The PDK used here is IHP SG13G2 with a modified .lib file: the timing, capacitance and power values were changed, while the .lef, .gds and wire RC files are unchanged. All results below are for the modified .lib, and differ from what the original PDK gives.

### src/rtl/riscv_pkg.sv
// Shared RISC-V front-end definitions: NOP encoding, major opcodes,
// fetch FSM states, instruction buffer entry and an address helper.
package riscv_pkg;

  // Canonical NOP: addi x0, x0, 0
  localparam logic [31:0] NOP_INSTR = 32'h0000_0013;

  // RV32I major opcodes (bits [6:0] of the instruction word)
  localparam logic [6:0] OPC_LOAD   = 7'b000_0011;
  localparam logic [6:0] OPC_OP_IMM = 7'b001_0011;
  localparam logic [6:0] OPC_AUIPC  = 7'b001_0111;
  localparam logic [6:0] OPC_STORE  = 7'b010_0011;
  localparam logic [6:0] OPC_OP     = 7'b011_0011;
  localparam logic [6:0] OPC_LUI    = 7'b011_0111;
  localparam logic [6:0] OPC_BRANCH = 7'b110_0011;
  localparam logic [6:0] OPC_JALR   = 7'b110_0111;
  localparam logic [6:0] OPC_JAL    = 7'b110_1111;

  // Fetch FSM: RUN issues requests, DRAIN swallows responses of a flushed stream
  typedef enum logic [0:0] {
    FETCH_RUN   = 1'b0,
    FETCH_DRAIN = 1'b1
  } fetch_state_t;

  // One instruction buffer entry
  typedef struct packed {
    logic [31:0] pc;
    logic [31:0] ins;
  } fetch_entry_t;

  // Force an address onto a 32-bit word boundary
  function automatic logic [31:0] word_align(input logic [31:0] addr);
    return {addr[31:2], 2'b00};
  endfunction

endpackage

### src/rtl/fetch_fifo.sv
// Instruction buffer: small circular FIFO of {pc, ins} entries with
// synchronous flush. A push while full is accepted only if a pop frees
// a slot in the same cycle; the fetch unit never lets that be exceeded.
module fetch_fifo
  import riscv_pkg::*;
#(
  parameter int DEPTH = 2,
  parameter int CW    = $clog2(DEPTH + 1)
) (
  input  logic          clk,
  input  logic          rstn,
  input  logic          push,
  input  fetch_entry_t  push_data,
  input  logic          pop,
  input  logic          flush,
  output fetch_entry_t  head,
  output logic [CW-1:0] count
);

  localparam int AW = (DEPTH > 1) ? $clog2(DEPTH) : 1;
  localparam logic [AW-1:0] LAST_IDX = AW'(DEPTH - 1);
  localparam logic [CW-1:0] FULL_C   = CW'(DEPTH);
  localparam logic [CW-1:0] ONE_C    = CW'(1'b1);

  fetch_entry_t  mem_r [DEPTH];
  logic [AW-1:0] rd_ptr_r;
  logic [AW-1:0] wr_ptr_r;
  logic [CW-1:0] count_r;
  logic          do_pop_s;
  logic          do_push_s;

  // Circular pointer increment that also works for non-power-of-two depths
  function automatic logic [AW-1:0] ptr_inc(input logic [AW-1:0] p);
    return (p == LAST_IDX) ? {AW{1'b0}} : p + AW'(1'b1);
  endfunction

  // Qualify push/pop against the current occupancy
  always_comb begin
    do_pop_s  = pop && (count_r != {CW{1'b0}});
    do_push_s = push && ((count_r != FULL_C) || do_pop_s);
  end

  // Pointer and occupancy bookkeeping; flush empties the buffer
  always_ff @(posedge clk or negedge rstn) begin
    if (!rstn) begin
      rd_ptr_r <= {AW{1'b0}};
      wr_ptr_r <= {AW{1'b0}};
      count_r  <= {CW{1'b0}};
    end else if (flush) begin
      rd_ptr_r <= {AW{1'b0}};
      wr_ptr_r <= {AW{1'b0}};
      count_r  <= {CW{1'b0}};
    end else begin
      if (do_pop_s) begin
        rd_ptr_r <= ptr_inc(rd_ptr_r);
      end
      if (do_push_s) begin
        wr_ptr_r <= ptr_inc(wr_ptr_r);
      end
      case ({do_push_s, do_pop_s})
        2'b10:   count_r <= count_r + ONE_C;
        2'b01:   count_r <= count_r - ONE_C;
        default: count_r <= count_r;
      endcase
    end
  end

  // Entry storage, cleared on reset so the head never shows stale data
  always_ff @(posedge clk or negedge rstn) begin
    if (!rstn) begin
      for (int i = 0; i < DEPTH; i++) begin
        mem_r[i] <= '{pc: 32'h0000_0000, ins: NOP_INSTR};
      end
    end else if (do_push_s && !flush) begin
      mem_r[wr_ptr_r] <= push_data;
    end
  end

  assign head  = mem_r[rd_ptr_r];
  assign count = count_r;

endmodule

### src/rtl/fetch_unit.sv
// Instruction fetch front end: issues word fetches to instruction memory,
// tracks outstanding requests, buffers in-order responses and hands the
// oldest one to decode. Redirects flush the buffer and drop responses that
// belong to the abandoned stream (DRAIN) before fetching resumes.
module fetch_unit
  import riscv_pkg::*;
#(
  parameter logic [31:0] RESET_PC  = 32'h0000_0000,
  parameter int          BUF_DEPTH = 2
) (
  input  logic        clk,
  input  logic        rstn,
  input  logic        stall,
  input  logic        redirect_valid,
  input  logic [31:0] redirect_pc,
  output logic        imem_req,
  output logic [31:0] imem_addr,
  input  logic        imem_gnt,
  input  logic        imem_rvalid,
  input  logic [31:0] imem_rdata,
  output logic [31:0] ins,
  output logic [31:0] ins_pc,
  output logic        ins_valid
);

  localparam int CW = $clog2(BUF_DEPTH + 1);
  localparam logic [CW-1:0] DEPTH_C = CW'(BUF_DEPTH);
  localparam logic [CW-1:0] ONE_C   = CW'(1'b1);
  localparam logic [CW-1:0] ZERO_C  = {CW{1'b0}};

  fetch_state_t  state_r;
  fetch_state_t  state_nxt_s;
  logic [31:0]   fetch_pc_r;
  logic [31:0]   fetch_pc_nxt_s;
  logic [31:0]   resp_pc_r;      // pc of the oldest live (non-discarded) request
  logic [31:0]   resp_pc_nxt_s;
  logic [CW-1:0] in_flight_r;
  logic [CW-1:0] in_flight_nxt_s;
  logic [CW-1:0] discard_r;
  logic [CW-1:0] discard_nxt_s;
  logic [CW-1:0] buf_count_s;
  logic          resp_ok_s;
  logic          budget_ok_s;
  logic          grant_s;
  logic          push_s;
  logic          pop_s;
  fetch_entry_t  head_s;
  fetch_entry_t  push_data_s;

  // Request/response qualification; no request goes out in a redirect cycle
  always_comb begin
    resp_ok_s   = imem_rvalid && (in_flight_r != ZERO_C);
    budget_ok_s = ({1'b0, in_flight_r} + {1'b0, buf_count_s}) < {1'b0, DEPTH_C};
    imem_req    = rstn && (state_r == FETCH_RUN) && budget_ok_s && !redirect_valid;
    grant_s     = imem_req && imem_gnt;
    push_s      = resp_ok_s && (state_r == FETCH_RUN) && !redirect_valid;
    ins_valid   = (buf_count_s != ZERO_C);
    pop_s       = ins_valid && !stall && !redirect_valid;
    push_data_s = '{pc: resp_pc_r, ins: imem_rdata};
  end

  // Counter, PC and FSM next-state logic
  always_comb begin
    in_flight_nxt_s = in_flight_r;
    discard_nxt_s   = discard_r;
    fetch_pc_nxt_s  = fetch_pc_r;
    resp_pc_nxt_s   = resp_pc_r;
    state_nxt_s     = state_r;

    if (grant_s && !resp_ok_s) begin
      in_flight_nxt_s = in_flight_r + ONE_C;
    end else if (!grant_s && resp_ok_s) begin
      in_flight_nxt_s = in_flight_r - ONE_C;
    end else begin
      in_flight_nxt_s = in_flight_r;
    end

    case (state_r)
      FETCH_RUN: begin
        // Everything still outstanding after this cycle belongs to the old stream
        if (redirect_valid) begin
          discard_nxt_s = in_flight_nxt_s;
        end else begin
          discard_nxt_s = ZERO_C;
        end
      end
      FETCH_DRAIN: begin
        if (resp_ok_s && (discard_r != ZERO_C)) begin
          discard_nxt_s = discard_r - ONE_C;
        end else begin
          discard_nxt_s = discard_r;
        end
      end
      default: begin
        discard_nxt_s = ZERO_C;
      end
    endcase

    state_nxt_s = (discard_nxt_s != ZERO_C) ? FETCH_DRAIN : FETCH_RUN;

    if (redirect_valid) begin
      fetch_pc_nxt_s = word_align(redirect_pc);
      resp_pc_nxt_s  = word_align(redirect_pc);
    end else begin
      fetch_pc_nxt_s = grant_s ? (fetch_pc_r + 32'd4) : fetch_pc_r;
      resp_pc_nxt_s  = push_s  ? (resp_pc_r + 32'd4)  : resp_pc_r;
    end
  end

  // State register; reset abandons all outstanding fetches
  always_ff @(posedge clk or negedge rstn) begin
    if (!rstn) begin
      state_r     <= FETCH_RUN;
      fetch_pc_r  <= RESET_PC;
      resp_pc_r   <= RESET_PC;
      in_flight_r <= ZERO_C;
      discard_r   <= ZERO_C;
    end else begin
      state_r     <= state_nxt_s;
      fetch_pc_r  <= fetch_pc_nxt_s;
      resp_pc_r   <= resp_pc_nxt_s;
      in_flight_r <= in_flight_nxt_s;
      discard_r   <= discard_nxt_s;
    end
  end

  fetch_fifo #(
    .DEPTH (BUF_DEPTH),
    .CW    (CW)
  ) u_fifo (
    .clk       (clk),
    .rstn      (rstn),
    .push      (push_s),
    .push_data (push_data_s),
    .pop       (pop_s),
    .flush     (redirect_valid),
    .head      (head_s),
    .count     (buf_count_s)
  );

  // Present the buffer head, or a NOP when nothing is buffered
  always_comb begin
    imem_addr = fetch_pc_r;
    if (ins_valid) begin
      ins    = head_s.ins;
      ins_pc = head_s.pc;
    end else begin
      ins    = NOP_INSTR;
      ins_pc = 32'h0000_0000;
    end
  end

endmodule

### config.mk
export PLATFORM = ihp-sg13g2
export DESIGN_NAME = fetch_unit
export DESIGN_NICKNAME = d
export VERILOG_FILES = /design/src/rtl/riscv_pkg.sv /design/src/rtl/fetch_fifo.sv /design/src/rtl/fetch_unit.sv
export SDC_FILE = /design/constraint.sdc
export NUM_CORES = 1
export LEC_CHECK = 0
export BUFFER_PORTS_ARGS = -buffer_cell sg13g2_buf_1
export CAP_MARGIN = 25
export CORE_UTILIZATION = 63
export CTS_BUF_LIST = sg13g2_buf_2 sg13g2_buf_4 sg13g2_buf_8
export CTS_CLUSTER_DIAMETER = 100
export DETAILED_ROUTE_END_ITERATION = 12
export LIB_FILES = /design/modified/sg13g2_stdcell_typ_1p20V_25C.lib
export PLACE_DENSITY_LB_ADDON = 0.3
export SLEW_MARGIN = 20
export SYNTH_ARGS = -nofsm -noshare
export SYNTH_HDL_FRONTEND = slang
export SYNTH_SLANG_ARGS = --single-unit
### constraint.sdc
create_clock -name clk -period 2.5 [get_ports clk]
set_input_delay 0.5 -clock clk [delete_from_list [all_inputs] [get_ports clk]]
set_output_delay 0.5 -clock clk [all_outputs]
set_load 0.005 [all_outputs]
### ihp-sg13g2_excerpts/config.mk
# From ihp-sg13g2/config.mk (excerpt)
# The design's config.mk overrides what is set with ?=.
export DONT_USE_CELLS += \
sg13g2_lgcp_1 \
sg13g2_sighold \
sg13g2_slgcp_1 \
sg13g2_dfrbp_2
export CORE_MARGIN ?= 17.5
export PLACE_DENSITY ?= 0.65
export MIN_ROUTING_LAYER    ?= Metal2
export MAX_ROUTING_LAYER    ?= Metal5
### ihp-sg13g2_excerpts/tech.lef
# From ihp-sg13g2/lef/sg13g2_tech.lef (excerpt)
LAYER Metal1
  TYPE ROUTING ;
  DIRECTION HORIZONTAL ;
  PITCH 0.42 ;
  WIDTH 0.16 ;
END Metal1
LAYER Metal2
  TYPE ROUTING ;
  DIRECTION VERTICAL ;
  PITCH 0.48 ;
  WIDTH 0.20 ;
END Metal2
LAYER Metal3
  TYPE ROUTING ;
  DIRECTION HORIZONTAL ;
  PITCH 0.42 ;
  WIDTH 0.20 ;
END Metal3
LAYER Metal4
  TYPE ROUTING ;
  DIRECTION VERTICAL ;
  PITCH 0.48 ;
  WIDTH 0.20 ;
END Metal4
LAYER Metal5
  TYPE ROUTING ;
  DIRECTION HORIZONTAL ;
  PITCH 0.42 ;
  WIDTH 0.20 ;
END Metal5
# From ihp-sg13g2/lef/sg13g2_stdcell.lef (excerpt)
SITE CoreSite
  CLASS CORE ;
  SIZE 0.48 BY 3.78 ;
END CoreSite
### ihp-sg13g2_excerpts/setRC.tcl
# From ihp-sg13g2/setRC.tcl (excerpt)
# kohm/um and pF/um, for estimates until the routed wires are extracted.
set_layer_rc -layer Metal2 -resistance 2.53519E-03 -capacitance 1.69121E-04
set_layer_rc -layer Metal3 -resistance 1.54329E-03 -capacitance 1.82832E-04
set_layer_rc -layer Metal4 -resistance 6.31424E-04 -capacitance 1.66454E-04
set_layer_rc -layer Metal5 -resistance 6.84051E-04 -capacitance 8.57431E-05
set_wire_rc -signal -resistance 2.07259E-03 -capacitance 1.73072E-04
set_wire_rc -clock -resistance 2.48603E-03 -capacitance 1.44812E-04
### ihp-sg13g2_excerpts/modified/cells.lib
/* modified .lib (not the original values) */
/* An excerpt, not the whole library; the values are the modified ones that the flow read. Cells:
   for some kinds of gate, the type with the most total area after synthesis (run 1). Some cells of
   the worst setup path after layout (run 1) are included. Delay tables are given for some arcs of
   that path, cut to the rows and columns near its slews and loads. Where several tables fit an
   arc's edges, the slowest sets its delay; tables that set no delay on this path are left out. The
   other tables are samples, cut to their first index points. Other cells, attributes and tables are
   omitted. */
/* /design/modified/sg13g2_stdcell_typ_1p20V_25C.lib (modified) */
library (sg13g2_stdcell_typ_1p20V_25C) {
  delay_model : table_lookup;
  capacitive_load_unit (1,pf);
  leakage_power_unit : "1pW";
  time_unit : "1ns";
  voltage_unit : "1V";
  nom_voltage : 1.2;
  power_lut_template (POWER_7x7ds1) {
    variable_1 : input_transition_time;
    variable_2 : total_output_net_capacitance;
  }
  lu_table_template (TIMING_DELAY_7x7ds1) {
    variable_1 : input_net_transition;
    variable_2 : total_output_net_capacitance;
  }
  power_lut_template (passive_POWER_7x1ds1) {
    variable_1 : input_transition_time;
  }
  cell (sg13g2_a21oi_1) {
    area : 9.072;
    cell_leakage_power : 111.043;
    pin (Y) {
      direction : "output";
      function : "!((A1*A2)+B1)";
      timing () {
        related_pin : "B1";
        timing_sense : negative_unate;
        timing_type : combinational;
        when : "(A1 * !A2)";
        cell_fall (TIMING_DELAY_7x7ds1) {
          index_1 ("0.0966, 0.174");
          index_2 ("0.001, 0.0234");
          values ( \
            "0.0312744, 0.0855713", \
            "0.0395061, 0.110063" \
          );
        }
      }
    }
    pin (A1) {
      direction : "input";
      capacitance : 0.00304406;
      rise_capacitance : 0.00301578;
      fall_capacitance : 0.00307234;
    }
    pin (A2) {
      direction : "input";
      capacitance : 0.00307998;
      rise_capacitance : 0.00312678;
      fall_capacitance : 0.00303319;
    }
    pin (B1) {
      direction : "input";
      capacitance : 0.00290707;
      rise_capacitance : 0.00297829;
      fall_capacitance : 0.00283587;
    }
  }
  cell (sg13g2_and2_1) {
    area : 9.072;
    cell_leakage_power : 163.756;
    pin (X) {
      direction : "output";
      function : "(A*B)";
      timing () {
        related_pin : "A";
        timing_sense : positive_unate;
        timing_type : combinational;
        cell_rise (TIMING_DELAY_7x7ds1) {
          index_1 ("0.0186, 0.0966, 0.174");
          index_2 ("0.001, 0.0234, 0.039");
          values ( \
            "0.0656345, 0.133731, 0.176997", \
            "0.0975023, 0.166563, 0.209753", \
            "0.118415, 0.188293, 0.231708" \
          );
        }
      }
    }
    pin (A) {
      direction : "input";
      capacitance : 0.00261884;
      rise_capacitance : 0.0026207;
      fall_capacitance : 0.00261696;
    }
    pin (B) {
      direction : "input";
      capacitance : 0.0026122;
      rise_capacitance : 0.00266718;
      fall_capacitance : 0.00255722;
    }
  }
  cell (sg13g2_buf_1) {
    area : 7.2576;
    cell_leakage_power : 68.3965;
    pin (X) {
      direction : "output";
      function : "A";
      timing () {
        related_pin : "A";
        timing_sense : positive_unate;
        timing_type : combinational;
        cell_rise (TIMING_DELAY_7x7ds1) {
          index_1 ("0.0186, 0.0966, 0.174");
          index_2 ("0.0234, 0.039");
          values ( \
            "0.0818736, 0.112813", \
            "0.105952, 0.136941", \
            "0.121253, 0.152184" \
          );
        }
      }
    }
    pin (A) {
      direction : "input";
      capacitance : 0.00219549;
      rise_capacitance : 0.00222395;
      fall_capacitance : 0.00216703;
    }
  }
  cell (sg13g2_dfrbpq_1) {
    area : 48.9888;
    cell_leakage_power : 433.939;
    pin (Q) {
      direction : "output";
      function : "IQ";
      timing () {
        related_pin : "CLK";
        timing_sense : non_unate;
        timing_type : rising_edge;
        cell_fall (TIMING_DELAY_7x7ds1) {
          index_1 ("0.0186, 0.0966, 0.174");
          index_2 ("0.0234, 0.039");
          values ( \
            "0.171477, 0.199859", \
            "0.202419, 0.230914", \
            "0.223128, 0.251592" \
          );
        }
      }
    }
    pin (CLK) {
      direction : "input";
      capacitance : 0.00293586;
      rise_capacitance : 0.00314751;
      fall_capacitance : 0.00268893;
      internal_power () {
        rise_power (passive_POWER_7x1ds1) {
          index_1 ("0.0186, 0.0966");
          values ( \
            "0.0123724, 0.0119398" \
          );
        }
      }
    }
    pin (D) {
      direction : "input";
      capacitance : 0.0015048;
      rise_capacitance : 0.0014941;
      fall_capacitance : 0.0015155;
    }
    pin (RESET_B) {
      direction : "input";
      capacitance : 0.00539186;
      rise_capacitance : 0.00540239;
      fall_capacitance : 0.00538308;
    }
    ff (IQ,IQN) {
      clear : "RESET_B'";
      clocked_on : "CLK";
      next_state : "D";
    }
  }
  cell (sg13g2_inv_1) {
    area : 5.4432;
    cell_leakage_power : 54.1828;
    pin (Y) {
      direction : "output";
      function : "!(A)";
      timing () {
        related_pin : "A";
        timing_sense : negative_unate;
        timing_type : combinational;
        cell_rise (TIMING_DELAY_7x7ds1) {
          index_1 ("0.0186, 0.0966");
          index_2 ("0.001, 0.0234");
          values ( \
            "0.0154235, 0.0636727", \
            "0.0298751, 0.0955342" \
          );
        }
      }
    }
    pin (A) {
      direction : "input";
      capacitance : 0.0031542;
      rise_capacitance : 0.00321112;
      fall_capacitance : 0.00309728;
    }
  }
  cell (sg13g2_mux2_1) {
    area : 18.144;
    cell_leakage_power : 293.143;
    pin (X) {
      direction : "output";
      function : "(!S*A0)+(S*A1)";
      timing () {
        related_pin : "A0";
        timing_sense : positive_unate;
        timing_type : combinational;
        cell_rise (TIMING_DELAY_7x7ds1) {
          index_1 ("0.0186, 0.0966");
          index_2 ("0.001, 0.0234, 0.039");
          values ( \
            "0.0614324, 0.116346, 0.150862", \
            "0.0890472, 0.144219, 0.178811" \
          );
        }
      }
      internal_power () {
        related_pin : "S";
        rise_power (POWER_7x7ds1) {
          index_1 ("0.0186, 0.0966");
          index_2 ("0.001, 0.0234, 0.039");
          values ( \
            "0.0104383, 0.010876, 0.0109076", \
            "0.0103332, 0.0107487, 0.0108159" \
          );
        }
      }
    }
    pin (A0) {
      direction : "input";
      capacitance : 0.00289177;
      rise_capacitance : 0.00293593;
      fall_capacitance : 0.0028476;
    }
    pin (A1) {
      direction : "input";
      capacitance : 0.00299999;
      rise_capacitance : 0.00304398;
      fall_capacitance : 0.00295601;
    }
    pin (S) {
      direction : "input";
      capacitance : 0.00525232;
      rise_capacitance : 0.00530045;
      fall_capacitance : 0.00520419;
    }
  }
  cell (sg13g2_nand2_1) {
    area : 7.2576;
    cell_leakage_power : 60.1217;
    pin (Y) {
      direction : "output";
      function : "!(A*B)";
      timing () {
        related_pin : "A";
        timing_sense : negative_unate;
        timing_type : combinational;
        cell_rise (TIMING_DELAY_7x7ds1) {
          index_1 ("0.0186, 0.0966");
          index_2 ("0.001, 0.0234");
          values ( \
            "0.0154482, 0.059065", \
            "0.0297198, 0.0880688" \
          );
        }
      }
      internal_power () {
        related_pin : "B";
        rise_power (POWER_7x7ds1) {
          index_1 ("0.0186, 0.0966");
          index_2 ("0.001, 0.0234, 0.039");
          values ( \
            "0.00184142, 0.0019807, 0.0019574", \
            "0.00169741, 0.0018522, 0.0018571" \
          );
        }
      }
    }
    pin (A) {
      direction : "input";
      capacitance : 0.00291479;
      rise_capacitance : 0.00295692;
      fall_capacitance : 0.00287266;
    }
    pin (B) {
      direction : "input";
      capacitance : 0.0030079;
      rise_capacitance : 0.00312699;
      fall_capacitance : 0.0028888;
    }
  }
  cell (sg13g2_nor2_1) {
    area : 7.2576;
    pin (Y) {
      direction : "output";
      function : "!(A+B)";
      timing () {
        related_pin : "B";
        timing_sense : negative_unate;
        timing_type : combinational;
        cell_rise (TIMING_DELAY_7x7ds1) {
          index_1 ("0.0186, 0.0966");
          index_2 ("0.0234, 0.039");
          values ( \
            "0.104088, 0.159946", \
            "0.125977, 0.181896" \
          );
        }
      }
    }
    pin (A) {
      direction : "input";
      capacitance : 0.00273661;
      rise_capacitance : 0.00271096;
      fall_capacitance : 0.00276226;
    }
    pin (B) {
      direction : "input";
      capacitance : 0.00262715;
      rise_capacitance : 0.00269349;
      fall_capacitance : 0.00256081;
    }
  }
  cell (sg13g2_nor2b_1) {
    area : 9.072;
    cell_leakage_power : 91.1806;
    pin (Y) {
      direction : "output";
      function : "!(A+!B_N)";
    }
    pin (A) {
      direction : "input";
      capacitance : 0.00263113;
      rise_capacitance : 0.00269764;
      fall_capacitance : 0.00256462;
    }
    pin (B_N) {
      direction : "input";
      capacitance : 0.00203934;
      rise_capacitance : 0.00206652;
      fall_capacitance : 0.00201217;
    }
  }
  cell (sg13g2_o21ai_1) {
    area : 9.072;
    cell_leakage_power : 91.1808;
    pin (Y) {
      direction : "output";
      function : "!((A1+A2)*B1)";
      timing () {
        related_pin : "A1";
        timing_sense : negative_unate;
        timing_type : combinational;
        cell_rise (TIMING_DELAY_7x7ds1) {
          index_1 ("0.0186, 0.0966");
          index_2 ("0.001, 0.0234");
          values ( \
            "0.0407733, 0.136412", \
            "0.0581625, 0.15618" \
          );
        }
      }
    }
    pin (A1) {
      direction : "input";
      capacitance : 0.00445045;
      rise_capacitance : 0.00457272;
      fall_capacitance : 0.00432817;
    }
    pin (A2) {
      direction : "input";
      capacitance : 0.00440959;
      rise_capacitance : 0.00465635;
      fall_capacitance : 0.00416283;
    }
    pin (B1) {
      direction : "input";
      capacitance : 0.00423671;
      rise_capacitance : 0.0043555;
      fall_capacitance : 0.00411792;
    }
  }
  cell (sg13g2_or4_1) {
    area : 14.5152;
    cell_leakage_power : 120.386;
    pin (X) {
      direction : "output";
      function : "(A+B+C+D)";
      timing () {
        related_pin : "A";
        timing_sense : positive_unate;
        timing_type : combinational;
        cell_rise (TIMING_DELAY_7x7ds1) {
          index_1 ("0.0186, 0.0966");
          index_2 ("0.001, 0.0234");
          values ( \
            "0.0358015, 0.0727112", \
            "0.0586339, 0.0954625" \
          );
        }
      }
    }
    pin (A) {
      direction : "input";
      capacitance : 0.00269136;
      rise_capacitance : 0.00270506;
      fall_capacitance : 0.00267767;
    }
    pin (B) {
      direction : "input";
      capacitance : 0.00259704;
      rise_capacitance : 0.00263354;
      fall_capacitance : 0.00256054;
    }
    pin (C) {
      direction : "input";
      capacitance : 0.00256297;
      rise_capacitance : 0.00261598;
      fall_capacitance : 0.00250996;
    }
    pin (D) {
      direction : "input";
      capacitance : 0.00247758;
      rise_capacitance : 0.00258603;
      fall_capacitance : 0.00236913;
    }
  }
  cell (sg13g2_tielo) {
    area : 7.2576;
    cell_leakage_power : 43.9645;
    pin (L_LO) {
      direction : "output";
      function : "0";
    }
  }
  cell (sg13g2_xnor2_1) {
    area : 14.5152;
    cell_leakage_power : 165.552;
    pin (Y) {
      direction : "output";
      function : "!(A^B)";
      timing () {
        related_pin : "A";
        timing_sense : non_unate;
        timing_type : combinational;
        cell_rise (TIMING_DELAY_7x7ds1) {
          index_1 ("0.0186, 0.0966");
          index_2 ("0.001, 0.0234");
          values ( \
            "0.0386212, 0.132355", \
            "0.0581758, 0.155194" \
          );
        }
      }
    }
    pin (A) {
      direction : "input";
      capacitance : 0.0059591;
      rise_capacitance : 0.00599428;
      fall_capacitance : 0.00592392;
    }
    pin (B) {
      direction : "input";
      capacitance : 0.00539361;
      rise_capacitance : 0.00541619;
      fall_capacitance : 0.00537103;
    }
  }
}
# results with the modified .lib
# Word level (Yosys, flattened, before mapping)
# Cells that the tools add are included.
# classes
eq_ne	3
n_reduce_logical	30
n_mux	26
bitwise_logic	3
n_lt_le_gt_ge	4
n_addsub	10
# op_table
operator	count
$mux 64	4
$mux 32	6
$bwmux 128	1
$add 32x3->32 const B	2
$demux 64 s1	1
$logic_and 1x1->1	16
$reduce_bool 2->1	8
$mux 2	5
$pmux 2 s2	2
$mux 1	7
$sub 2x1->2 const B	3
$add 2x1->2 const B	2
$ge 2x2->1 const B	2
$logic_not 1->1	4
$not 1->2	2
$add 2x2->3	1
$lt 3x2->1 const B	1
$reduce_bool 3->1	1
$add 1x1->1 const B	2
$eq 2x1->1 const B	1
$eq 2x2->1 const B	1
$lt 2x1->1 const B	1
$ne 2x2->1 const B	1
$logic_or 1x1->1	1
$not 1->1	1
# totals
out_inout_bits	98
elab_cells	88
reg_bits	201
input_bits	70

# Depth between registers and ports, before layout
# Gate-level depths: netlist (run 1).
# logic_depth
depth_word	13
depth_mapped	9
mapped_depth_nobuf	5

# By module
# From an unflattened synthesis (run 1), not the netlist that was laid out.
# hier_totals
cells_unflattened	887
area_unflattened_um2	18367.0
# modules_own_cells
module	seq_area_each_um2	area_each_um2	n_inst	cells_per_inst
fetch_fifo	6466.5	10708.6	1	382
fetch_unit	3184.3	7658.4	1	505

# Worst setup path before layout (run 1)
# No wires, ideal clock.
# synth_path
path_type	input port to flip-flop
startpoint	input port redirect_valid
endpoint	register u_fifo.mem_r[85] (netlist bit)
path_slack_ps	1257
path_buffers	5
arrival_time_ps	1145
required_time_ps	2402
path_stages	9
cell_sequence	buf_4 -> or2_1 -> buf_2 -> or2_1 -> buf_1 -> nor3_2 -> buf_4 -> buf_4 -> mux2_1
# synth_between
elab_chain_cells	6
word_cells_on_any_way	7
classes_between	reduce/logical (7)
# synth_lines
item	line_no	source
start: declaration	fetch_unit.sv:14	input logic redirect_valid,
$logic_not 1->1 (*)	fetch_fifo.sv:74, fetch_unit.sv:56, fetch_unit.sv:58	
$logic_and 1x1->1	fetch_unit.sv:58	pop_s = ins_valid && !stall && !redirect_valid;
$logic_and 1x1->1	fetch_fifo.sv:39	do_pop_s = pop && (count_r != {CW{1'b0}});
$logic_or 1x1->1	fetch_fifo.sv:40	do_push_s = push && ((count_r != FULL_C) || do_pop_s);
$logic_and 1x1->1	fetch_fifo.sv:40	
$logic_and 1x1->1 (*)	fetch_fifo.sv:74	end else if (do_push_s && !flush) begin
end signal: indexed assignment	fetch_fifo.sv:72	mem_r[i] <= '{pc: 32'h0000_0000, ins: NOP_INSTR};
end signal: indexed assignment	fetch_fifo.sv:75	mem_r[wr_ptr_r] <= push_data;
end: declaration	fetch_fifo.sv:25	fetch_entry_t mem_r [DEPTH];
# Mark *: on every way between the ends. The rest lies on a longest branch, timed or not.
# A chain may end at the register's enable or synchronous reset.

# Worst setup path in the final report (run 1)
# layout_path
startpoint	register u_fifo.count_r[1] (netlist: u_fifo.count[1])
endpoint	output port ins[8]
# layout_between
elab_chain_cells	2
# layout_lines
item	line_no	source
start: declaration	fetch_fifo.sv:28	logic [CW-1:0] count_r;
start signal: assignment	fetch_fifo.sv:48	count_r <= {CW{1'b0}};
start signal: assignment	fetch_fifo.sv:52	count_r <= {CW{1'b0}};
start signal: assignment	fetch_fifo.sv:61	2'b10: count_r <= count_r + ONE_C;
$reduce_bool 2->1	fetch_unit.sv:57	ins_valid = (buf_count_s != ZERO_C);
$mux 32	fetch_unit.sv:144	if (ins_valid) begin
end: declaration	fetch_unit.sv:21	output logic [31:0] ins,
# No other way between the ends.

# The excerpt's cells in the synthesized netlist (run 1)
# synth_cells_by_type
cell	count	total_area_um2
dfrbpq_1	193	9454.8
mux2_1	137	2485.7
nand2_1	99	718.5
a21oi_1	74	671.3
o21ai_1	58	526.2
buf_1	50	362.9
xnor2_1	22	319.3
and2_1	16	145.2
nor2b_1	14	127.0
nor2_1	13	94.3
inv_1	16	87.1
or4_1	6	87.1
tielo	1	7.3
other types (21)	250	2703.1
all cells	949	17789.9

# Worst setup path after layout (run 1), arc by arc
# Loads are pin plus wire capacitance. Wire resistance can move a delay away from a plain table lookup.
# layout_path_start
path_type	flip-flop to output port
launch_clock_arrival_ns	0.1999
# layout_path_arcs
cell	pins	edge_in_out	wire_delay_in_ns	input_transition_ns	output_load_pF	cell_delay_ns
dfrbpq_1	CLK -> Q	rise -> fall	0.0000	0.0200	0.0360	0.1947
nor2_1	B -> Y	fall -> rise	0.0002	0.0946	0.0282	0.1424
buf_1	A -> X	rise -> rise	0.0002	0.1511	0.0305	0.1305
buf_1	A -> X	rise -> rise	0.0005	0.0927	0.0328	0.1231
buf_1	A -> X	rise -> rise	0.0005	0.0991	0.0365	0.1322
buf_1	A -> X	rise -> rise	0.0005	0.1097	0.0334	0.1280
a21oi_1	B1 -> Y	rise -> fall	0.0004	0.1007	0.0104	0.0547
buf_1	A -> X	fall -> fall	0.0002	0.0547	0.0094	0.0630
# layout_path_end
arrival_time_ns	1.1711
required_time_ns	2.0000
path_slack_ns	0.8289

# results with the modified .lib
==> results_dict.tcl, run 1 <==
set metrics [dict create \
    rsz0062_at_grt "no" \
    skew_ns 0.003953 \
    drv_fanout 1 \
    tightest_slew_ns 0.4099 \
    clk_latency_ns 0.20 \
    violations "fanout limit" \
    placeableCoreArea_um2 27860 \
    place_congestion 0.5712 \
    dr_wl_metal4_um 407 \
    required_ns 2.00 \
    fillerInstances 1214 \
    finalHoldViolCount 0 \
    timing.final.crit_period_ns 1.671 \
    worst_r2r_path_depth 7 \
    tap_cells 0 \
    cts_made_buffers 49 \
    crit_end "ins[8]" \
    max_freq_mhz 598.4 \
    dr.pass1.iters 4 \
    p_leak_nw 487.4 \
    cts_setup_buffers 0 \
    final_cell_mix "buf_1, dfrbpq_1, mux2_1" \
    path_class "reg -> out" \
    setup_tns_ns 0 \
    period_share_pct 66.84 \
    r2r-start "in_flight_r[1]" \
    cp_max_fo 7 \
    setup_violations 0 \
    start_util_pct 63.85 \
    slew_viol_final 0 \
    cts_tree "done" \
    wl_per_cell_um 26.89 \
    cts_sinks 193 \
    top_layer "Metal4" \
    cts_buffer_depth 3 \
    fin_nets 1253 \
    grt_overflow 0 \
    irDropWorstVdd_v 0.006002 \
    startpoint "u_fifo.count[1]" \
    synthFlopType "dfrbpq_1" \
    drive_gt1_share_pct 4.653 \
    fin_hold_ws_ns 0.2142 \
    wl_metal2_mm 16.05 \
    yosys_warnings 1 \
    vias_per_cell 6.217 \
    critPathSlowestCell "dfrbpq_1" \
    die_height_um 203.0 \
    cp_cell_sequence "nor2_1, buf_1, buf_1, buf_1, buf_1, a21oi_1, buf_1" \
    r2r_end "u_fifo.mem_r[122]" \
    wl_mm 31.78 \
    cts_root_buffer "buf_8" \
    wl_metal3_mm 15.33 \
    final_common_cell "buf_1" \
    final_core_util_pct 72.03 \
    cts.clk_slew.worst_paths_ns 0.02 \
    drtIter0Drc 312 \
    grt_pass1_vias 7730 \
    maxCapViolations 0 \
    hold_path_class "reg -> reg" \
    antenna_found_initial 0 \
    grt_max_degree 17 \
    dieArea_um2 41230 \
    diodes 0 \
    ant_nets 0 \
    run_status "complete, but fails checks" \
    grt_pass1_wl_mm 50.39 \
    yosys_register_bits 193 \
    cts_resized 0 \
    hpwl_mm 24.83 \
    dr_total_vias 7348 \
    grt_use_total_pct 10.44 \
    post-route-drc-count 0 \
    io_buffers 161 \
    cts.htree.levels 5 \
    cp.arrival_ns 1.17 \
    slew_headroom_pct 83.65 \
    hold_buffers 0 \
    end_kind "output pin" \
    crit_top_cell "buf_1" \
    die_w_um 203.0 \
    postSynthCellCount 949 \
    r2r_slack_ns 1.25 \
    netlist_area_um2 17790 \
    max_stage_delay_ns 0.19 \
    ios 168 \
    num_rows 44 \
    ys_seq_area_share_pct 53.15 \
    yosysUniqueCellTypes 34 \
    power.density_nw_per_um2 488.1 \
    syn_to_final_growth_pct 12.81 \
    synth.avg_cell_area_um2 18.75 \
    critPathLaunchType "flop" \
]
-- registers in the layout, indices dropped and copies added (netlist names) --
name and count:
imem_addr 30, u_fifo.wr_ptr_r 1, resp_pc_r 30, u_fifo.mem_r 124, in_flight_r 2, state_r 1, discard_r 2, u_fifo.rd_ptr_r 1
u_fifo.count 2
-- worst max-delay path: cells and delay by family (launching register included) --
family	cells	cell delay (ns)
flops	1	0.19
buf+inv	5	0.57
compound gates	1	0.05
simple gates	1	0.14
-- worst min-delay path by stage --
stage | depth (start not counted) | startpoint | to | slack, ns
after floorplan | 2 | u_fifo.mem_r[64] | u_fifo.mem_r[64] | 0.20
after detailed placement | 2 | u_fifo.mem_r[65] | u_fifo.mem_r[65] | 0.21
after CTS | 2 | u_fifo.mem_r[65] | u_fifo.mem_r[65] | 0.22
after global placement | 2 | u_fifo.mem_r[1] | u_fifo.mem_r[1] | 0.21
final | 2 | u_fifo.mem_r[58] | u_fifo.mem_r[58] | 0.21
after global routing | 2 | u_fifo.mem_r[65] | u_fifo.mem_r[65] | 0.22
-- stage by stage --
step	power [mW]	instance area, um^2	instances	setup WS [ns]
2_1_floorplan	6.680	17810	952	1.257
3_3_place_gp	6.930	18910	1132	0.8831
3_5_place_dp	6.983	18910	1132	0.8612
4_1_cts	9.830	20070	1182	0.8041
5_1_grt	10.12	20070	1182	0.6715
6_report	9.796	20070	1182	0.8289
-- cells in the mapped netlist, types with 15 or more instances --
cell	number	area, um^2
buf_2	20	181.4
mux2_1	137	2486
inv_1	16	87.09
o21ai_1	58	526.2
nand2b_1	66	598.8
and2_1	16	145.2
xor2_1	15	217.7
a21oi_1	74	671.3
dfrbpq_1	193	9455
nand4_1	33	359.3
xnor2_1	22	319.3
nand2_1	99	718.5
buf_1	50	362.9
nand3_1	43	390.1
-- where the power goes --
| part | switching (mW) | internal, mW | total (mW) |
|---|---|---|---|
| logic | 0.381 | 0.570 | 0.951 |
| clock network | 0.832 | 2.00 | 2.83 |
| registers | 0.294 | 5.72 | 6.01 |
| total | 1.51 | 8.29 | 9.80 |
-- cell families (layout without fill, tap and decap cells) --
| kind of cell | Yosys count | after routing | share of synthesized area, % |
|---|---|---|---|
| multiplexers | 137 | 137 | 13.97 |
| AO/OA/AOI/OAI | 146 | 146 | 7.658 |
| XOR/XNOR | 37 | 37 | 3.019 |
| flip-flops | 193 | 193 | 53.15 |
| buffers and inverters | 104 | 334 | 5.273 |
| AND/OR/NAND/NOR | 331 | 331 | 16.89 |
| other | 1 | 4 | 0.04080 |
-- area by class of cell --
type	instances	area, um^2	area share, %
Tie cell	4	29.03	0.1447
Sequential cell	193	9455	47.11
Timing Repair Buffer	268	1947	9.701
Multi-Input combinational cell	651	7390	36.82
Clock buffer	49	1156	5.759
Inverter	16	87.09	0.4340
Clock inverter	1	5.443	0.02712
-- metal layers --
layer	GRT usage [%]	vias up
Metal1	-	3903
Metal2	24.59	3346
Metal3	17.83	99
Metal4	0	0
Metal5	0	-
No activity file was read; power rests on OpenSTA's default activity.
==> run 2, diff against run 1 <==
--- a/config.mk
+++ b/config.mk
@@ -7,7 +7,7 @@
 export LEC_CHECK = 0
 export BUFFER_PORTS_ARGS = -buffer_cell sg13g2_buf_1
 export CAP_MARGIN = 25
-export CORE_UTILIZATION = 63
+export CORE_UTILIZATION = 53
 export CTS_BUF_LIST = sg13g2_buf_2 sg13g2_buf_4 sg13g2_buf_8
 export CTS_CLUSTER_DIAMETER = 100
 export DETAILED_ROUTE_END_ITERATION = 12
==> constraint.sdc (replaced) <==
create_clock -name clk -period 1.35 [get_ports clk]
set_input_delay 0.27 -clock clk [delete_from_list [all_inputs] [get_ports clk]]
set_output_delay 0.27 -clock clk [all_outputs]
set_load 0.005 [all_outputs]
# results with the modified .lib
==> results_dict.tcl, run 2 (synthesis results as in run 1) <==
set metrics [dict create \
    final_common_cell "buf_1" \
    power.density_nw_per_um2 897.7 \
    crit_top_cell "buf_1" \
    grt_pass1_vias 7781 \
    fillerInstances 1668 \
    rsz0062_at_grt "no" \
    grt_max_degree 17 \
    cp_max_fo 8 \
    dr_total_vias 7290 \
    min_from "redirect_pc[2]" \
    slew_headroom_pct 90.36 \
    hold_path_class "in -> reg" \
    syn_to_final_growth_pct 13.83 \
    vias_per_cell 6.085 \
    placeableCoreArea_um2 33180 \
    cp_cell_sequence "buf_1, nor2_2, buf_2, buf_1, inv_1, nand2_1, buf_1" \
    cts.htree.levels 5 \
    largest_reg_flops 124 \
    setup_violations 0 \
    skew_ns 0.003378 \
    fin_hold_ws_ns 0.1915 \
    whs_path_depth 3 \
    cts_sinks 193 \
    cts_buffer_depth 3 \
    top_register "u_fifo.mem_r" \
    final_core_util_pct 61.03 \
    num_rows 48 \
    irDropWorstVdd_v 0.01127 \
    dieArea_um2 47620 \
    grt_overflow 0 \
    critPathLaunchType "flop" \
    post-route-drc-count 0 \
    fin_nets 1269 \
    final_cell_mix "buf_1, dfrbpq_1, mux2_1" \
    die_height_um 218.2 \
    r2r_end "imem_addr[17]" \
    path_class "reg -> out" \
    slew_viol_final 0 \
    run_status "complete, but fails checks" \
    ios 168 \
    finalHoldViolCount 0 \
    max_stage_delay_ns 0.16 \
    r2r-start "u_fifo.count[1]" \
    diodes 0 \
    cp.arrival_ns 0.95 \
    place_congestion 0.5403 \
    tap_cells 0 \
    cts_root_buffer "buf_8" \
    cts_tree "done" \
    drive_gt1_share_pct 5.927 \
    drv_fanout 1 \
    required_ns 1.08 \
    maxCapViolations 0 \
    hpwl_mm 25.59 \
    start_util_pct 53.61 \
    cts.clk_slew.worst_paths_ns 0.02 \
    regArea_um2 9455 \
    end_kind "output pin" \
    drtIter0Drc 353 \
    cts_resized 0 \
    hold_buffers 0 \
    period_share_pct 90.55 \
    clk_latency_ns 0.20 \
    wl_mm 32.60 \
    antenna_found_initial 0 \
    grt_pass1_wl_mm 50.88 \
    dr.pass1.iters 4 \
    worst_r2r_path_depth 6 \
    timing.final.crit_period_ns 1.222 \
    setup_tns_ns 0 \
    p_leak_nw 727.6 \
    cts_setup_buffers 0 \
    critPathSlowestCell "dfrbpq_1" \
    tightest_slew_ns 0.2417 \
    violations "fanout limit" \
    ant_nets 0 \
    cts_made_buffers 49 \
    die_w_um 218.2 \
    hold_end "resp_pc_r[2]" \
    r2r_slack_ns 0.25 \
    max_freq_mhz 818.0 \
    wl_per_cell_um 27.21 \
    io_buffers 161 \
    grt_use_total_pct 9.048 \
    multi_input_area_um2 7394 \
]
[run 2: worst max-delay path, delay by kind of cell (launching register included)]
family	cells	cell delay, ns
flip-flops	1	0.16
AND/OR/NAND/NOR	2	0.12
buffers and inverters	5	0.48
[run 2: worst max path at each step]
| stage | from | cells past startpoint | end | slack [ns] |
|---|---|---|---|---|
| 2_1_floorplan | redirect_valid | 9 | u_fifo.mem_r[85] | 0.34 |
| 3_3_place_gp | rstn | 7 | imem_addr[17] | 0.1 |
| 3_5_place_dp | rstn | 7 | imem_addr[17] | 0.07 |
| 4_1_cts | u_fifo.count[0] | 7 | ins[0] | 0.04 |
| 5_1_grt | u_fifo.count[0] | 7 | ins[4] | 0.02 |
| 6_report | u_fifo.count[0] | 7 | ins[0] | 0.13 |
[run 2: per-stage QoR]
step                      area (um^2)  power, mW  instances  worst slack [ns]
after floorplan                 17810      12.37        952            0.3368
after global placement          19090      12.86       1148           0.09655
after detailed placement        19090      12.94       1148           0.07293
after CTS                       20250      18.25       1198           0.03799
after global routing            20250      18.76       1198           0.02363
final                           20250      18.18       1198            0.1275
[run 2: layout make-up]
class | instances | share of cell area (%)
flip-flops and latches | 193 | 46.69
clock buffers | 49 | 5.707
repair buffers | 284 | 10.49
inverters | 16 | 0.4301
clock inverters | 1 | 0.02688
multi-input cells | 651 | 36.51
tie cells | 4 | 0.1434
[run 2: report_power, final]
group	internal (mW)	total [mW]	switching (mW)
Sequential	10.6	11.1	0.532
Combinational	1.08	1.77	0.696
Clock	3.71	5.29	1.58
Total	15.4	18.2	2.81
[run 2: per-layer routing]
metal / wire (um) / vias up / global-route usage, %
Metal2: 16350 / 3294 / 20.83
Metal3: 15920 / 69 / 15.75
Metal5: 0 / - / 0
Metal1: - / 3927 / -
Metal4: 326 / 0 / 0.09240
==> run 3, diff against run 2 <==
--- a/config.mk
+++ b/config.mk
@@ -5,12 +5,12 @@
 export SDC_FILE = /design/constraint.sdc
 export NUM_CORES = 1
 export LEC_CHECK = 0
-export BUFFER_PORTS_ARGS = -buffer_cell sg13g2_buf_1
 export CAP_MARGIN = 25
-export CORE_UTILIZATION = 53
+export CORE_UTILIZATION = 57
 export CTS_BUF_LIST = sg13g2_buf_2 sg13g2_buf_4 sg13g2_buf_8
 export CTS_CLUSTER_DIAMETER = 100
 export DETAILED_ROUTE_END_ITERATION = 12
+export DONT_BUFFER_PORTS = 1
 export LIB_FILES = /design/modified/sg13g2_stdcell_typ_1p20V_25C.lib
 export PLACE_DENSITY_LB_ADDON = 0.3
 export SLEW_MARGIN = 20
# results with the modified .lib
==> results_dict.tcl, run 3 (synthesis results as in run 1) <==
set metrics [dict create \
    place_inst 942 \
    maxCapViolations 0 \
    r2r-start "imem_addr[2]" \
    cp_num_buf_inv 2 \
    wl_per_cell_um 31.15 \
    dieArea_um2 44800 \
    cp_cell_sequence "nor2_1, buf_2, buf_1, a21oi_1" \
    path_class "reg -> out" \
    slew_viol_final 0 \
    drive_gt1_share_pct 7.157 \
    clock_power_share_pct 29.6 \
    dr_total_vias 6662 \
    cts_tree "done" \
    fin_cells 992 \
    hpwl_mm 22.67 \
    grt_overflow 0 \
    r2r_slack_ns 0.22 \
    grt_pass1_wl_mm 47.15 \
    power.internal_mw 15.25 \
    power_frac_seq_pct 62.2 \
    tap_cells 0 \
    hold_end "u_fifo.mem_r[4]" \
    grt_busiest_layer "Metal2" \
    required_ns 1.08 \
    io_buffers 0 \
    cp.arrival_ns 0.90 \
    start_util_pct 58.08 \
    switching_share_pct 14.75 \
    min_from "imem_rdata[4]" \
    max_stage_delay_ns 0.19 \
    setup_violations 0 \
    cts_buffer_depth 3 \
    critPathLaunchType "flop" \
    cts_setup_buffers 0 \
    die_w_um 211.7 \
    skew_ns 0.006134 \
    irDropWorstVdd_v 0.01642 \
    top_register "u_fifo.mem_r" \
    fillerInstances 1458 \
    drtIter0Drc 365 \
    syn_to_final_growth_pct 5.671 \
    hold_path_class "in -> reg" \
    cts_made_buffers 49 \
    die_height_um 211.7 \
    post-route-drc-count 0 \
    cts.htree.levels 5 \
    grt_pass1_vias 6717 \
    drv_fanout 1 \
    antenna_found_initial 0 \
    cp_max_fo 8 \
    clk_latency_ns 0.21 \
    finalHoldViolCount 0 \
    pwr-share-comb_pct 8.2 \
    cts_sinks 193 \
    final_core_util_pct 61.37 \
    whs_path_depth 1 \
    dr.pass1.iters 6 \
    placeableCoreArea_um2 30630 \
    metal3_usage_pct 15.68 \
    rsz0062_at_grt "no" \
    use_metal4_pct 0 \
    violations "fanout limit" \
    hold_buffers 0 \
    final_area_um2 18800 \
    final_common_cell "dfrbpq_1" \
    cp_top_family "buffers and inverters" \
    fin_hold_ws_ns 0.1228 \
    grt_use_total_pct 9.118 \
    tightest_slew_ns 0.3936 \
    max_freq_mhz 856.1 \
    largest_reg_flops 124 \
    critPathSlowestCell "dfrbpq_1" \
    fin_nets 1063 \
    final_cell_mix "dfrbpq_1, mux2_1, nand2_1" \
    ant_nets 0 \
    wl_mm 30.90 \
    grt_max_degree 195 \
    cts_root_buffer "buf_8" \
    cts_resized 0 \
    place_congestion 0.5360 \
    worst_r2r_path_depth 5 \
    end_kind "output pin" \
    vias_per_cell 6.716 \
    power.density_nw_per_um2 951.6 \
    r2r_end "imem_addr[24]" \
    slew_headroom_pct 84.30 \
    regArea_um2 9455 \
    p_sw_mw 2.638 \
    p_leak_nw 675.8 \
    period_share_pct 86.52 \
    timing.final.crit_period_ns 1.168 \
    diodes 0 \
    num_rows 46 \
    run_status "complete, but fails checks" \
    post_dp_cell_area_um2 17640 \
    cts.clk_slew.worst_paths_ns 0.02 \
    setup_tns_ns 0 \
    multi_input_area_um2 7390 \
    ios 168 \
    grt.metal2_usage_pct 21.32 \
]
-- run 3: through the flow --
step / power, mW / worst slack (ns)
2_1_floorplan: 12.37 / 0.3368
6_report: 17.89 / 0.1819
3_3_place_gp: 12.59 / 0.1381
5_1_grt: 18.45 / 0.03716
4_1_cts: 17.96 / 0.1158
3_5_place_dp: 12.66 / 0.06227
-- run 3: worst reg2reg max path, delay by kind of cell, from the launching register on --
| family | cells | stage delay [ns] |
|---|---|---|
| and+or+nand+nor | 4 | 0.74 |
| AOI/OAI and AO/OA | 1 | 0.10 |
| DFF | 1 | 0.21 |
-- run 3: how the worst max path moves through the flow --
stage / cells after the start / from / slack [ns] / end
after global placement: 7 / rstn / 0.14 / imem_addr[7]
after global routing: 4 / u_fifo.count[1] / 0.04 / ins[3]
after detailed placement: 7 / rstn / 0.06 / imem_addr[7]
after CTS: 4 / u_fifo.count[1] / 0.12 / ins[3]
after floorplan: 9 / redirect_valid / 0.34 / u_fifo.mem_r[85]
final: 4 / u_fifo.count[1] / 0.18 / ins[5]
-- run 3: power groups by stage --
| stage | clock network (mW) | registers [mW] | logic [mW] |
|---|---|---|---|
| 6_report | 5.29 | 11.1 | 1.47 |
| 5_1_grt | 5.58 | 11.2 | 1.63 |
| 4_1_cts | 5.34 | 11.1 | 1.47 |
| 3_5_place_dp | 0 | 11.2 | 1.46 |
| 3_3_place_gp | 0 | 11.2 | 1.42 |
| 2_1_floorplan | 0 | 11.0 | 1.40 |
-- run 3: layer usage --
layer | vias to the layer above | wire (um)
Metal4 | 0 | 768
Metal2 | 3053 | 14810
Metal5 | - | 0
Metal3 | 97 | 15320
Metal1 | 3512 | -
-- run 3: layout make-up --
type	instances	share of cell area [%]
Sequential cell	193	50.29
Multi-Input combinational cell	651	39.31
Clock buffer	49	6.148
Timing Repair Buffer	78	3.600
Inverter	16	0.4633
Tie cell	4	0.1544
Clock inverter	1	0.02895
